`src/rtl/nn_pkg.sv`:
```
// Purpose: shared widths, FSM encoding and saturation helper for the output-layer neurons.
// Latency: n/a (package, no logic).
// Backpressure: n/a.
package nn_pkg;

    localparam int N_HID  = 300;
    localparam int ADDR_W = 9;
    localparam int W_W    = 21;
    localparam int ACT_W  = 16;
    localparam int OUT_W  = 21;
    localparam int PROD_W = W_W + ACT_W;
    // Headroom of ADDR_W bits: 2^9 products of full-scale magnitude can never overflow.
    localparam int ACC_W  = W_W + ACT_W + ADDR_W;

    typedef enum logic [1:0] {
        IDLE,
        RUN,
        DRAIN,
        DONE
    } fsm_t;

    // Clamp a signed value to the range representable in 'width' bits.
    // The result is returned at 64 bits; callers take the low 'width' bits.
    function automatic logic signed [63:0] sat_signed(input logic signed [63:0] value,
                                                      input int width);
        logic signed [63:0] max_v;
        logic signed [63:0] min_v;
        max_v = (64'sd1 <<< (width - 1)) - 64'sd1;
        min_v = -(64'sd1 <<< (width - 1));
        if (value > max_v) begin
            sat_signed = max_v;
        end else if (value < min_v) begin
            sat_signed = min_v;
        end else begin
            sat_signed = value;
        end
    endfunction

endpackage

```
`src/rtl/out_neuron_mac.sv`:
```
// Purpose: sequential MAC for one output neuron; walks ROM/activation addresses 0..N_IN-1,
//          accumulates w*act, then emits sat((acc >>> FRAC_SHIFT) + bias).
// Latency: out_valid rises N_IN+1 edges after start is accepted, plus one edge per act_vld=0 cycle.
// Backpressure: act_vld=0 stalls the address walk; result is held in DONE until out_ready=1.
//
// Ports: clk/rst_n (async active-low); start + bias (sampled on accept);
//        adrs_clm -> ROM and activation buffer, w_in/act_in/act_vld returned same cycle;
//        busy = not IDLE; out_valid/out_ready/out_data result handshake.
module out_neuron_mac
    import nn_pkg::*;
#(
    parameter int N_IN       = N_HID,
    parameter int FRAC_SHIFT = 0
) (
    input  logic                     clk,
    input  logic                     rst_n,
    input  logic                     start,
    input  logic signed [OUT_W-1:0]  bias,
    output logic        [ADDR_W-1:0] adrs_clm,
    input  logic signed [W_W-1:0]    w_in,
    input  logic signed [ACT_W-1:0]  act_in,
    input  logic                     act_vld,
    output logic                     busy,
    output logic                     out_valid,
    input  logic                     out_ready,
    output logic signed [OUT_W-1:0]  out_data
);

    localparam logic [ADDR_W-1:0] LAST_ADR = ADDR_W'(N_IN - 1);

    fsm_t                     state_q;
    logic        [ADDR_W-1:0] adrs_q;
    logic signed [PROD_W-1:0] prod_q;
    logic signed [PROD_W-1:0] prod_d;
    logic                     pv_q;
    logic signed [ACC_W-1:0]  acc_q;
    logic signed [ACC_W-1:0]  acc_fin_d;
    logic signed [OUT_W-1:0]  bias_q;
    logic signed [OUT_W-1:0]  out_data_q;
    logic signed [OUT_W-1:0]  out_data_d;
    logic                     out_valid_q;

    always_comb begin
        prod_d     = PROD_W'(w_in) * PROD_W'(act_in);
        // In DRAIN the last product is still in prod_q, so fold it in before scaling.
        acc_fin_d  = acc_q + (pv_q ? ACC_W'(prod_q) : ACC_W'(0));
        out_data_d = OUT_W'(sat_signed(64'(acc_fin_d >>> FRAC_SHIFT) + 64'(bias_q), OUT_W));
    end

    always_ff @(posedge clk or negedge rst_n) begin
        if (!rst_n) begin
            state_q     <= IDLE;
            adrs_q      <= '0;
            prod_q      <= '0;
            pv_q        <= 1'b0;
            acc_q       <= '0;
            bias_q      <= '0;
            out_data_q  <= '0;
            out_valid_q <= 1'b0;
        end else begin
            // Accumulate stage runs independently of the FSM; IDLE clear below overrides it.
            if (pv_q) begin
                acc_q <= acc_q + ACC_W'(prod_q);
            end

            case (state_q)
                IDLE: begin
                    if (start) begin
                        acc_q   <= '0;
                        bias_q  <= bias;
                        adrs_q  <= '0;
                        state_q <= RUN;
                    end
                end
                RUN: begin
                    if (act_vld) begin
                        prod_q <= prod_d;
                        pv_q   <= 1'b1;
                        if (adrs_q == LAST_ADR) begin
                            state_q <= DRAIN;
                        end else begin
                            adrs_q <= adrs_q + 1'b1;
                        end
                    end else begin
                        pv_q <= 1'b0;
                    end
                end
                DRAIN: begin
                    pv_q        <= 1'b0;
                    out_data_q  <= out_data_d;
                    out_valid_q <= 1'b1;
                    state_q     <= DONE;
                end
                DONE: begin
                    if (out_ready) begin
                        out_valid_q <= 1'b0;
                        state_q     <= IDLE;
                    end
                end
                default: state_q <= IDLE;
            endcase
        end
    end

    assign adrs_clm  = adrs_q;
    assign busy      = (state_q != IDLE);
    assign out_valid = out_valid_q;
    assign out_data  = out_data_q;

endmodule
```
`config.mk`:
```
export PLATFORM = ihp-sg13g2
export DESIGN_NAME = out_neuron_mac
export DESIGN_NICKNAME = d
export VERILOG_FILES = /design/src/rtl/nn_pkg.sv /design/src/rtl/out_neuron_mac.sv
export SDC_FILE = /design/constraint.sdc
export NUM_CORES = 1
export LEC_CHECK = 0
export BUFFER_PORTS_ARGS = -buffer_cell sg13g2_buf_2
export CELL_PAD_IN_SITES_DETAIL_PLACEMENT = 1
export CELL_PAD_IN_SITES_GLOBAL_PLACEMENT = 2
export CORE_AREA = 30 30 420 423
export DETAILED_ROUTE_END_ITERATION = 10
export DIE_AREA = 0 0 450 453
export PLACE_DENSITY = 0.79
export SLEW_MARGIN = 25
export SYNTH_ARGS = -nofsm -noshare
export SYNTH_HDL_FRONTEND = slang
export SYNTH_SLANG_ARGS = --single-unit
```
`constraint.sdc`:
```
create_clock -name clk -period 4.4 [get_ports clk]
set_clock_uncertainty 0.15 [all_clocks]
set_input_delay 0.22 -clock clk [delete_from_list [all_inputs] [get_ports clk]]
set_output_delay 0.22 -clock clk [all_outputs]
set_load 0.01 [all_outputs]
```
==> flow_summary.yaml, run 1 <==
synthesis:
  yosys-top-cells-area: "xnor2_1 (17%), dfrbpq_1 (12%), nand2_1 (9.3%), o21ai_1 (8.4%), xor2_1 (5.0%)"
  synthesis.nets: 4910
  synth-main-ff-cell: "dfrbpq_1"
  ys_seq_area_share_pct: 12.4
  yosysWarnings: 1
  yosysTopAreaCell: "xnor2_1"
  synth_top_area_share_pct: 16.7
  syn_area_per_cell_sq_um: 11.2
  netlist_instances: 4847
  syn_area_sq_um: 54400
  ys_types: 40
  ys_ff_latch: 138
timing:
  setup_ws_ps: -241
  slew-limit-headroom_pct: 85.9
  hold_violations: 0
  drv_fanout: 1
  fin_crit_ps: 4640
  rsz0062_at_grt: "yes"
  setup_viol: 20
  finalCritPeriodShare_pct: 105
  max_freq_ghz: 0.215
  setup_tns_ps: -4190
  tightest_slew_ps: 353
  slew_violations: 0
routing:
  firstDrtPassIters: 4
  final_antenna_net_count: 0
  viasPerCell: 5.90
  wl_per_cell_um: 24.1
  vias: 33400
  wl_mm: 136
  drcViolationCount: 0
  drtIter0Drc: 1524
power_and_ir_drop:
  leakage_uw: 5.27
  p_seq_share_pct: 13.1
  intPower_uw: 11400
  ir_drop_mv: 15.5
  power_density_nw_per_um2: 343
  p_sw_uw: 10100
  clkPwrFrac_pct: 10.3
  p_comb_share_pct: 76.5
  switching_share_pct: 46.9
clock_tree:
  cts_max_path_buffers: 3
  cts_tree: "built"
  h-tree-depth: 5
  cts-root-buf: "buf_16"
  clk_pin_slew_ps: 20
  insertion_delay_ps: 300
  clock-sinks: 138
  cts_buffers: 49
placed_design:
  io_buffers: 94
  placed_area_sq_um: 58100
  hpwl_mm: 115
  gp_congestion: 0.513
floorplanning:
  die_h_um: 453
  die_w_um: 450
  dieArea_sq_um: 204000
  io_pins: 95
  tap_cells: 0
  floorplan.rows: 103
  initial_utilization_pct: 35.8
  core-area_sq_um: 152000
worst_setup_path:
  r2r-end: "out_data[6]"
  cpPeakStageDelay_ps: 200
  r2r_start: "prod_q[0]"
  startpoint_type: "register"
  end_kind: "register"
  r2r_slack_ps: -240
  r2r_cells: 38
  crit_arrival_ps: 4650
  slowest_stage: "dfrbpq_2"
  cp.required_ps: 4410
  critical_path_class: "register to register"
  worstPathMaxFanout: 8
layout:
  final_cell_mix: "buf_1 (978), nand2_1 (685), xnor2_1 (627)"
  nets: 5717
  syn_to_final_growth_pct: 15.1
  fillers: 11900
  fin_area_sq_um: 62600
  n_antenna_cell: 0
  final_common_cell: "buf_1"
  drive_above_1_share_pct: 8.55
global_route:
  use_metal4_pct: 0.0574
  grt_max_degree: 17
  first_global_vias: 34300
  grt_use_metal3_pct: 14.2
  grt-ovfl-total: 0
  grt-busiest-layer: "Metal2"
  grt_use_metal2_pct: 19.8
  antenna_found_initial: 0
  grtUsageTotal_pct: 8.37
  grt_pass1_wl_mm: 214
hold_path:
  hp-start: "act_vld"
  worstHoldPathCells: 4
  hold_class: "input pin to register"
  min_to: "pv_q"
status:
  violations: "fanout limit, setup timing"
  outcome: "finished with violations"
job:
  max_cap_viol_count: 0
## final cells by class
cell class / instances / area [sq um] / share of cell area [%]
multi-input combinational: 3982 / 41500 / 66.2
timing repair buffer: 1321 / 11200 / 17.9
sequential: 138 / 6760 / 10.8
clock buffer: 49 / 2220 / 3.55
inverter: 162 / 885 / 1.41
clock inverter: 10 / 54.4 / 0.0869
## power by group through the flow
stage,logic [uW],registers (uW),clock network (uW)
6_report,16400,2820,2220
5_1_grt,18300,2880,2300
4_1_cts,15900,2820,2230
3_5_place_dp,15700,2820,0
3_3_place_gp,15300,2820,0
2_1_floorplan,12300,2500,0
## worst max path at each step
| stage | cells after the start | startpoint | end |
|---|---|---|---|
| after CTS | 36 | prod_q[1] | out_data[16] |
| after global routing | 34 | prod_q[0] | out_data[10] |
| after floorplan | 35 | acc_q[0] | out_data[0] |
| after detailed placement | 30 | w_in[9] | prod_q[35] |
| after global placement | 31 | prod_q[0] | out_data[8] |
| final | 38 | prod_q[0] | out_data[6] |
## synth_stat cells (2+ instances only)
master,instances
nand2_1,700
xnor2_1,627
o21ai_1,505
buf_1,361
nor2_1,340
a21oi_1,298
xor2_1,187
inv_1,162
and2_1,143
dfrbpq_1,138
a21o_1,128
nand2b_1,120
nand3_1,120
a22oi_1,119
nand4_1,115
or2_1,111
buf_2,94
nor3_1,92
a221oi_1,65
nor2b_1,62
buf_4,58
buf_8,51
mux2_1,47
and3_1,37
nor4_1,31
or3_1,27
a21oi_2,23
nand3b_1,22
and4_1,18
or4_1,13
nand2_2,9
nor4_2,7
nor3_2,5
and3_2,3
nand2b_2,2
nor2_2,2
nor2b_2,2
## through the flow
stage / hold slack (ps) / utilization, % / power (uW) / setup WS (ps) / instances
finish: 90.3 / 41.3 / 21500 / -241 / 5662
detailed placement: 124 / 38.3 / 18500 / -285 / 5423
CTS: 49.2 / 40.2 / 20900 / -84.9 / 5530
global route: 72.3 / 41.3 / 23500 / -577 / 5662
floorplan: 112 / - / 14800 / 156 / 4847
global placement: 121 / 38.3 / 18100 / -189 / 5423
## metal layers
layer,part of all wire (%),wire length [um]
Metal2,53,71800
Metal3,46,62300
Metal4,1.6,2250
Metal5,0.026,36
## sequential cells by signal, indices dropped and copies added (netlist names)
name	cells
state_q	2
pv_q	1
bias_q	21
out_data	21
acc_q	46
out_valid	1
adrs_clm	9
prod_q	37
## critical path: cells and delay by family (launching register included)
kind / cells / cell delay (ps)
compound gates: 14 / 1360
xor+xnor: 2 / 270
buf+inv: 13 / 1340
flops: 1 / 200
simple gates: 9 / 1210
## kinds of logic after synthesis
group	synth area share [%]
and+or+nand+nor	31.3
buffers and inverters	11.8
AOI/OAI and AO/OA	21.1
muxes	1.60
xor gates and xnor gates	21.7
DFF	12.4
## timing repair
item                                    4_1_cts  5_1_grt
setup buffers                                24      133
hold endpoints to repair                     25        0
endpoints found under the setup margin       20       28
gates resized for setup                      10      134
pin swaps                                    18      210
hold buffers                                 24        0
Note: power is estimated with default switching activity, not from simulation.
==> run 2: changes to the inputs <==
--- a/config.mk
+++ b/config.mk
@@ -5,12 +5,12 @@
 export SDC_FILE = /design/constraint.sdc
 export NUM_CORES = 1
 export LEC_CHECK = 0
-export BUFFER_PORTS_ARGS = -buffer_cell sg13g2_buf_2
 export CELL_PAD_IN_SITES_DETAIL_PLACEMENT = 1
 export CELL_PAD_IN_SITES_GLOBAL_PLACEMENT = 2
-export CORE_AREA = 30 30 420 423
+export CORE_AREA = 30 30 415 418
 export DETAILED_ROUTE_END_ITERATION = 10
-export DIE_AREA = 0 0 450 453
+export DIE_AREA = 0 0 445 448
+export DONT_BUFFER_PORTS = 1
 export PLACE_DENSITY = 0.79
 export SLEW_MARGIN = 25
 export SYNTH_ARGS = -nofsm -noshare
==> run 2 against run 1 <==
Effect of this change: the flow finishes with violations (hold timing, fanout limit, setup timing); worst setup slack lost 51 ps; die area is 2.2% lower; first-iteration DRC count down 2.1%; utilization shrank 3.3 points; sequential share of layout area grew 1.2 points; non-clock buffer count shrank 736; flip-flop and latch count unchanged.
==> flow_summary.yaml, run 2 (synthesis gave the netlist of run 1 again) <==
status:
  outcome: "finished with violations"
  violations: "hold timing, fanout limit, setup timing"
floorplanning:
  initial_utilization_pct: 36.7
  tap_cells: 0
  io_pins: 95
  floorplan.rows: 102
  die_w_um: 445
  core-area_sq_um: 148000
  dieArea_sq_um: 199000
  die_h_um: 448
global_route:
  antenna_found_initial: 0
  grtUsageTotal_pct: 8.42
  grt-busiest-layer: "Metal2"
  grt_pass1_wl_mm: 208
  grt_max_degree: 108
  grt_use_metal3_pct: 14.8
  grt-ovfl-total: 0
  first_global_vias: 32200
  use_metal4_pct: 0.0952
  grt_use_metal2_pct: 19.2
worst_setup_path:
  critical_path_class: "register to register"
  worstPathMaxFanout: 5
  cpPeakStageDelay_ps: 240
  cp.required_ps: 4430
  crit_arrival_ps: 4720
  startpoint_type: "register"
  end_kind: "register"
  slowest_stage: "nor4_2"
timing:
  rsz0062_at_grt: "yes"
  drv_fanout: 1
  tightest_slew_ps: 426
  finalCritPeriodShare_pct: 107
  max_freq_ghz: 0.213
  setup_tns_ps: -5110
  setup_ws_ps: -292
  slew_violations: 0
  setup_viol: 20
  hold_violations: 105
  whs_ps: -88.1
  slew-limit-headroom_pct: 83.0
  fin_crit_ps: 4690
placed_design:
  io_buffers: 0
  place_inst: 4677
  pre_cts_ws_ps: -270
  gp_congestion: 0.495
  hpwl_mm: 103
routing:
  viasPerCell: 6.39
  wl_metal2_mm: 67.8
  vias: 31500
  firstDrtPassIters: 5
  drtIter0Drc: 1492
  wl_mm: 134
  metal3WireLength_mm: 63.7
  wl_per_cell_um: 27.3
  drcViolationCount: 0
  metal4_length_mm: 2.95
  final_antenna_net_count: 0
layout:
  largest-register: "acc_q"
  largest_reg_flops: 46
  reg.largest.list: "acc_q: 46 flops, prod_q: 37 flops"
  fillers: 11500
  stdcell_count: 4926
  final_common_cell: "nand2_1"
  final_cell_mix: "nand2_1 (696), xnor2_1 (627), o21ai_1 (505)"
  n_antenna_cell: 0
  nets: 4981
  syn_to_final_growth_pct: 3.43
  drive_above_1_share_pct: 4.57
clock_tree:
  clock-sinks: 138
  cts_tree: "built"
  clk_pin_slew_ps: 20
  h-tree-depth: 5
  cts_max_path_buffers: 3
  insertion_delay_ps: 300
  cts-root-buf: "buf_16"
  cts_buffers: 49
hold_path:
  hold_class: "input pin to async pin"
job:
  max_cap_viol_count: 0
## run 2: stage by stage
step,util [%],hold WS [ps],area [sq um]
after floorplan,-,112,54400
after global placement,35.0,125,51900
after detailed placement,35.0,130,51900
after CTS,37.4,11.8,55400
after global routing,38.0,4.82,56300
final,38.0,-88.1,56300
## run 2: cell type report
class                      instances  area, sq um  area share, %
multi-input combinational       3982        41400           73.7
sequential                       138         6770           12.0
timing repair buffer             585         4880           8.68
clock buffer                      49         2220           3.95
inverter                         162          887           1.58
clock inverter                    10         54.4         0.0967
## run 2: routing by layer
layer   part of all wire, %  vias up
Metal1                    -    16300
Metal3                   47      434
Metal4                  2.2        5
Metal5                0.026        -
Metal2                   50    14700
## run 2: path summary, 6_finish.rpt
kind	from	endpoint	slack (ps)	cells past startpoint
min in group clk	act_in[0]	prod_q[1]	50	3
max	acc_q[0]	out_data[9]	-290	37
min reg2reg	prod_q[3]	prod_q[3]	130	2
min	rst_n	out_data[1]	-90	0
max in group asynchronous	rst_n	bias_q[3]	3000	4
max reg2reg	acc_q[0]	out_data[9]	-290	37
## run 2: critical path: cells and delay by family (launching register included)
family	cells	cell delay [ps]
simple gates	13	1710
xor+xnor	3	390
buf+inv	11	1120
compound gates	10	1030
flops	1	180
## run 2: timing repair
item	4_1_cts	5_1_grt
setup endpoints to repair	20	28
resized for setup	27	44
pin swaps	52	96
setup buffers	84	95
endpoints found under the hold margin	50	0
hold buffers	26	0
Power of run 2 is left out: the tool's default activity adds up to more than one toggle a clock period on the data nets, which glitch-free logic cannot reach.
==> run 3: changes to the inputs <==
--- a/config.mk
+++ b/config.mk
@@ -5,13 +5,14 @@
 export SDC_FILE = /design/constraint.sdc
 export NUM_CORES = 1
 export LEC_CHECK = 0
+export ABC_AREA = 1
+export BUFFER_PORTS_ARGS = -buffer_cell sg13g2_buf_2
 export CELL_PAD_IN_SITES_DETAIL_PLACEMENT = 1
 export CELL_PAD_IN_SITES_GLOBAL_PLACEMENT = 2
-export CORE_AREA = 30 30 415 418
+export CORE_AREA = 30 30 382 385
 export DETAILED_ROUTE_END_ITERATION = 10
-export DIE_AREA = 0 0 445 448
-export DONT_BUFFER_PORTS = 1
-export PLACE_DENSITY = 0.79
+export DIE_AREA = 0 0 412 415
+export PLACE_DENSITY = 0.8
 export SLEW_MARGIN = 25
 export SYNTH_ARGS = -nofsm -noshare
 export SYNTH_HDL_FRONTEND = slang
==> run 3 against run 2 <==
Effect of this change: the flow finishes with violations (fanout limit, setup timing); design area fell by 7.4%; via count fell by 17%; synthesized cell count fell by 19%; flip-flop and latch count did not move; count of clock-buffer cells in the layout did not move; register-to-register slack got worse by 850 ps; synthesized area fell by 19%; critical path depth rose by 16; final cell count fell by 3.2%; die area fell by 14%; first-iteration DRC count fell by 27%; critical path type unchanged; critical endpoint is now out_data[0].
==> flow_summary.yaml, run 3 <==
synthesis:
  yosysMostFrequentCell: "nand2_1"
  syn_area_sq_um: 44300
  synthesis.nets: 4012
  yosys-top-cells-area: "dfrbpq_1 (15%), xnor2_1 (13%), xor2_1 (12%), nand2_1 (12%), nor2_1 (7.4%)"
  yosysTopAreaCell: "dfrbpq_1"
  syn_area_per_cell_sq_um: 11.2
  netlist_instances: 3949
  synth_top_area_share_pct: 15.3
  yosysWarnings: 1
  ys_types: 36
  yosys-top-cells-count: "nand2_1 (747), nor2_1 (454), xnor2_1 (409)"
  ys_seq_area_share_pct: 15.3
  ys_ff_latch: 138
  synth-main-ff-cell: "dfrbpq_1"
clock_tree:
  cts-root-buf: "buf_16"
  insertion_delay_ps: 310
  cts_max_path_buffers: 3
  cts_tree: "built"
  clock-sinks: 138
  clk_pin_slew_ps: 20
  h-tree-depth: 5
  cts_buffers: 49
worst_setup_path:
  r2r_start: "acc_q[0]"
  worstPathMaxFanout: 4
  critPathMostFrequentCell: "nand2_2"
  critical_path_class: "register to register"
  r2r_cells: 53
  cp.depth: 53
  r2r_slack_ps: -1150
  cpPeakStageDelay_ps: 240
  r2r-end: "out_data[0]"
  end_kind: "register"
  startpoint_type: "register"
  cp.required_ps: 4430
  slowest_stage: "nand3_1"
  cp_num_buf_inv: 5
  crit_family: "simple AND/OR/NAND/NOR gates"
  crit_arrival_ps: 5570
layout:
  drive_above_1_share_pct: 11.4
  syn_to_final_growth_pct: 17.7
  utilization_pct: 42.2
  largest_reg_flops: 46
  final_common_cell: "buf_1"
  final_cell_mix: "buf_1 (767), nand2_1 (701), nor2_1 (439)"
  reg.largest.list: "acc_q: 46 flops, prod_q: 37 flops"
  fin_area_sq_um: 52100
  largest-register: "acc_q"
  nets: 4824
  n_antenna_cell: 0
timing:
  slew-limit-headroom_pct: 82.9
  setup_ws_ps: -1150
  rsz0062_at_grt: "yes"
  hold_violations: 0
  finalCritPeriodShare_pct: 126
  tightest_slew_ps: 429
  slew_violations: 0
  max_freq_ghz: 0.180
  setup_viol: 21
  fin_crit_ps: 5550
  drv_fanout: 1
floorplanning:
  die_h_um: 415
  dieArea_sq_um: 171000
  die_w_um: 412
  initial_utilization_pct: 35.8
  floorplan.rows: 93
  core-area_sq_um: 124000
  io_pins: 95
  tap_cells: 0
routing:
  drcViolationCount: 0
  viasPerCell: 5.49
  metal3WireLength_mm: 45.5
  drtIter0Drc: 1087
  vias: 26200
  metal4_length_mm: 6.64
  wl_metal2_mm: 58.8
  wl_mm: 111
  wl_per_cell_um: 23.3
  firstDrtPassIters: 5
  final_antenna_net_count: 0
global_route:
  grt_pass1_wl_mm: 165
  antenna_found_initial: 0
  grt_max_degree: 17
  grtUsageTotal_pct: 7.75
  grt-ovfl-total: 0
  first_global_vias: 27000
placed_design:
  io_buffers: 94
  gp_congestion: 0.491
  placed_area_sq_um: 45800
  hpwl_mm: 79.1
status:
  outcome: "finished with violations"
  violations: "fanout limit, setup timing"
hold_path:
  min_to: "bias_q[17]"
  hold_class: "input pin to register"
  hp-start: "bias[17]"
  worstHoldPathCells: 3
job:
  max_cap_viol_count: 0
## run 3: cell count changes after synthesis, moves of 48 or more
cell / delta
nand4_1: -101
buf_2: -70
buf_1: -269
xor2_1: +191
a221oi_1: -63
nor3_1: -55
a22oi_1: -94
inv_1: +201
o21ai_1: -378
nor2_1: +114
or2_1: -94
nand2_2: +152
xnor2_1: -218
nor2b_1: +48
## run 3: logic make-up after synthesis
kind of cell	after synthesis	share of synthesized area (%)
compound gates	553	12.6
xor+xnor	787	25.8
buf+inv	570	11.2
flops	138	15.3
simple gates	1901	35.0
## run 3: through the flow
stage,TNS [ps],setup slack [ps],cells,hold slack [ps]
floorplan,0,307,3949,139
detailed placement,-1260,-90.9,4299,144
CTS,-660,-44.4,4579,3.76
finish,-21340,-1150,4769,21.6
global route,-28710,-1420,4769,12.1
global placement,0,14.6,4299,143
## run 3: worst min-delay path, cell delays in order
cell and delay [ps]:
buf_2 60, nand2_1 90, o21ai_1 60
## run 3: routing by layer
metal   vias to the layer above  track usage, %  share of wire (%)
Metal1                    13900               -                  -
Metal2                    11700            18.7                 53
Metal3                      589            12.3                 41
Metal4                       10           0.706                6.0
Metal5                        -               0              0.035
## run 3: how the worst max path moves through the flow
stage | startpoint | endpoint | slack (ps)
3_3_place_gp | act_in[5] | prod_q[36] | 10
5_1_grt | acc_q[0] | out_data[0] | -1420
2_1_floorplan | w_in[5] | prod_q[32] | 310
6_report | acc_q[0] | out_data[0] | -1150
4_1_cts | acc_q[0] | out_data[18] | -40
3_5_place_dp | w_in[0] | prod_q[36] | -90
## run 3: final cells by class
cell class	instances	area (sq um)
Clock inverter	10	54.4
Sequential cell	138	6770
Inverter	386	2170
Multi-Input combinational cell	3241	32900
Clock buffer	49	2220
Fill cell	9774	71400
Timing Repair Buffer	945	7950
## run 3: what timing repair did
item,in CTS,in global routing
hold buffers,21,0
pin swaps,38,174
endpoints found under the setup margin,20,27
resized for setup,14,143
setup buffers,200,213
hold endpoints to repair,24,0
Power of run 3 is left out for the same reason.
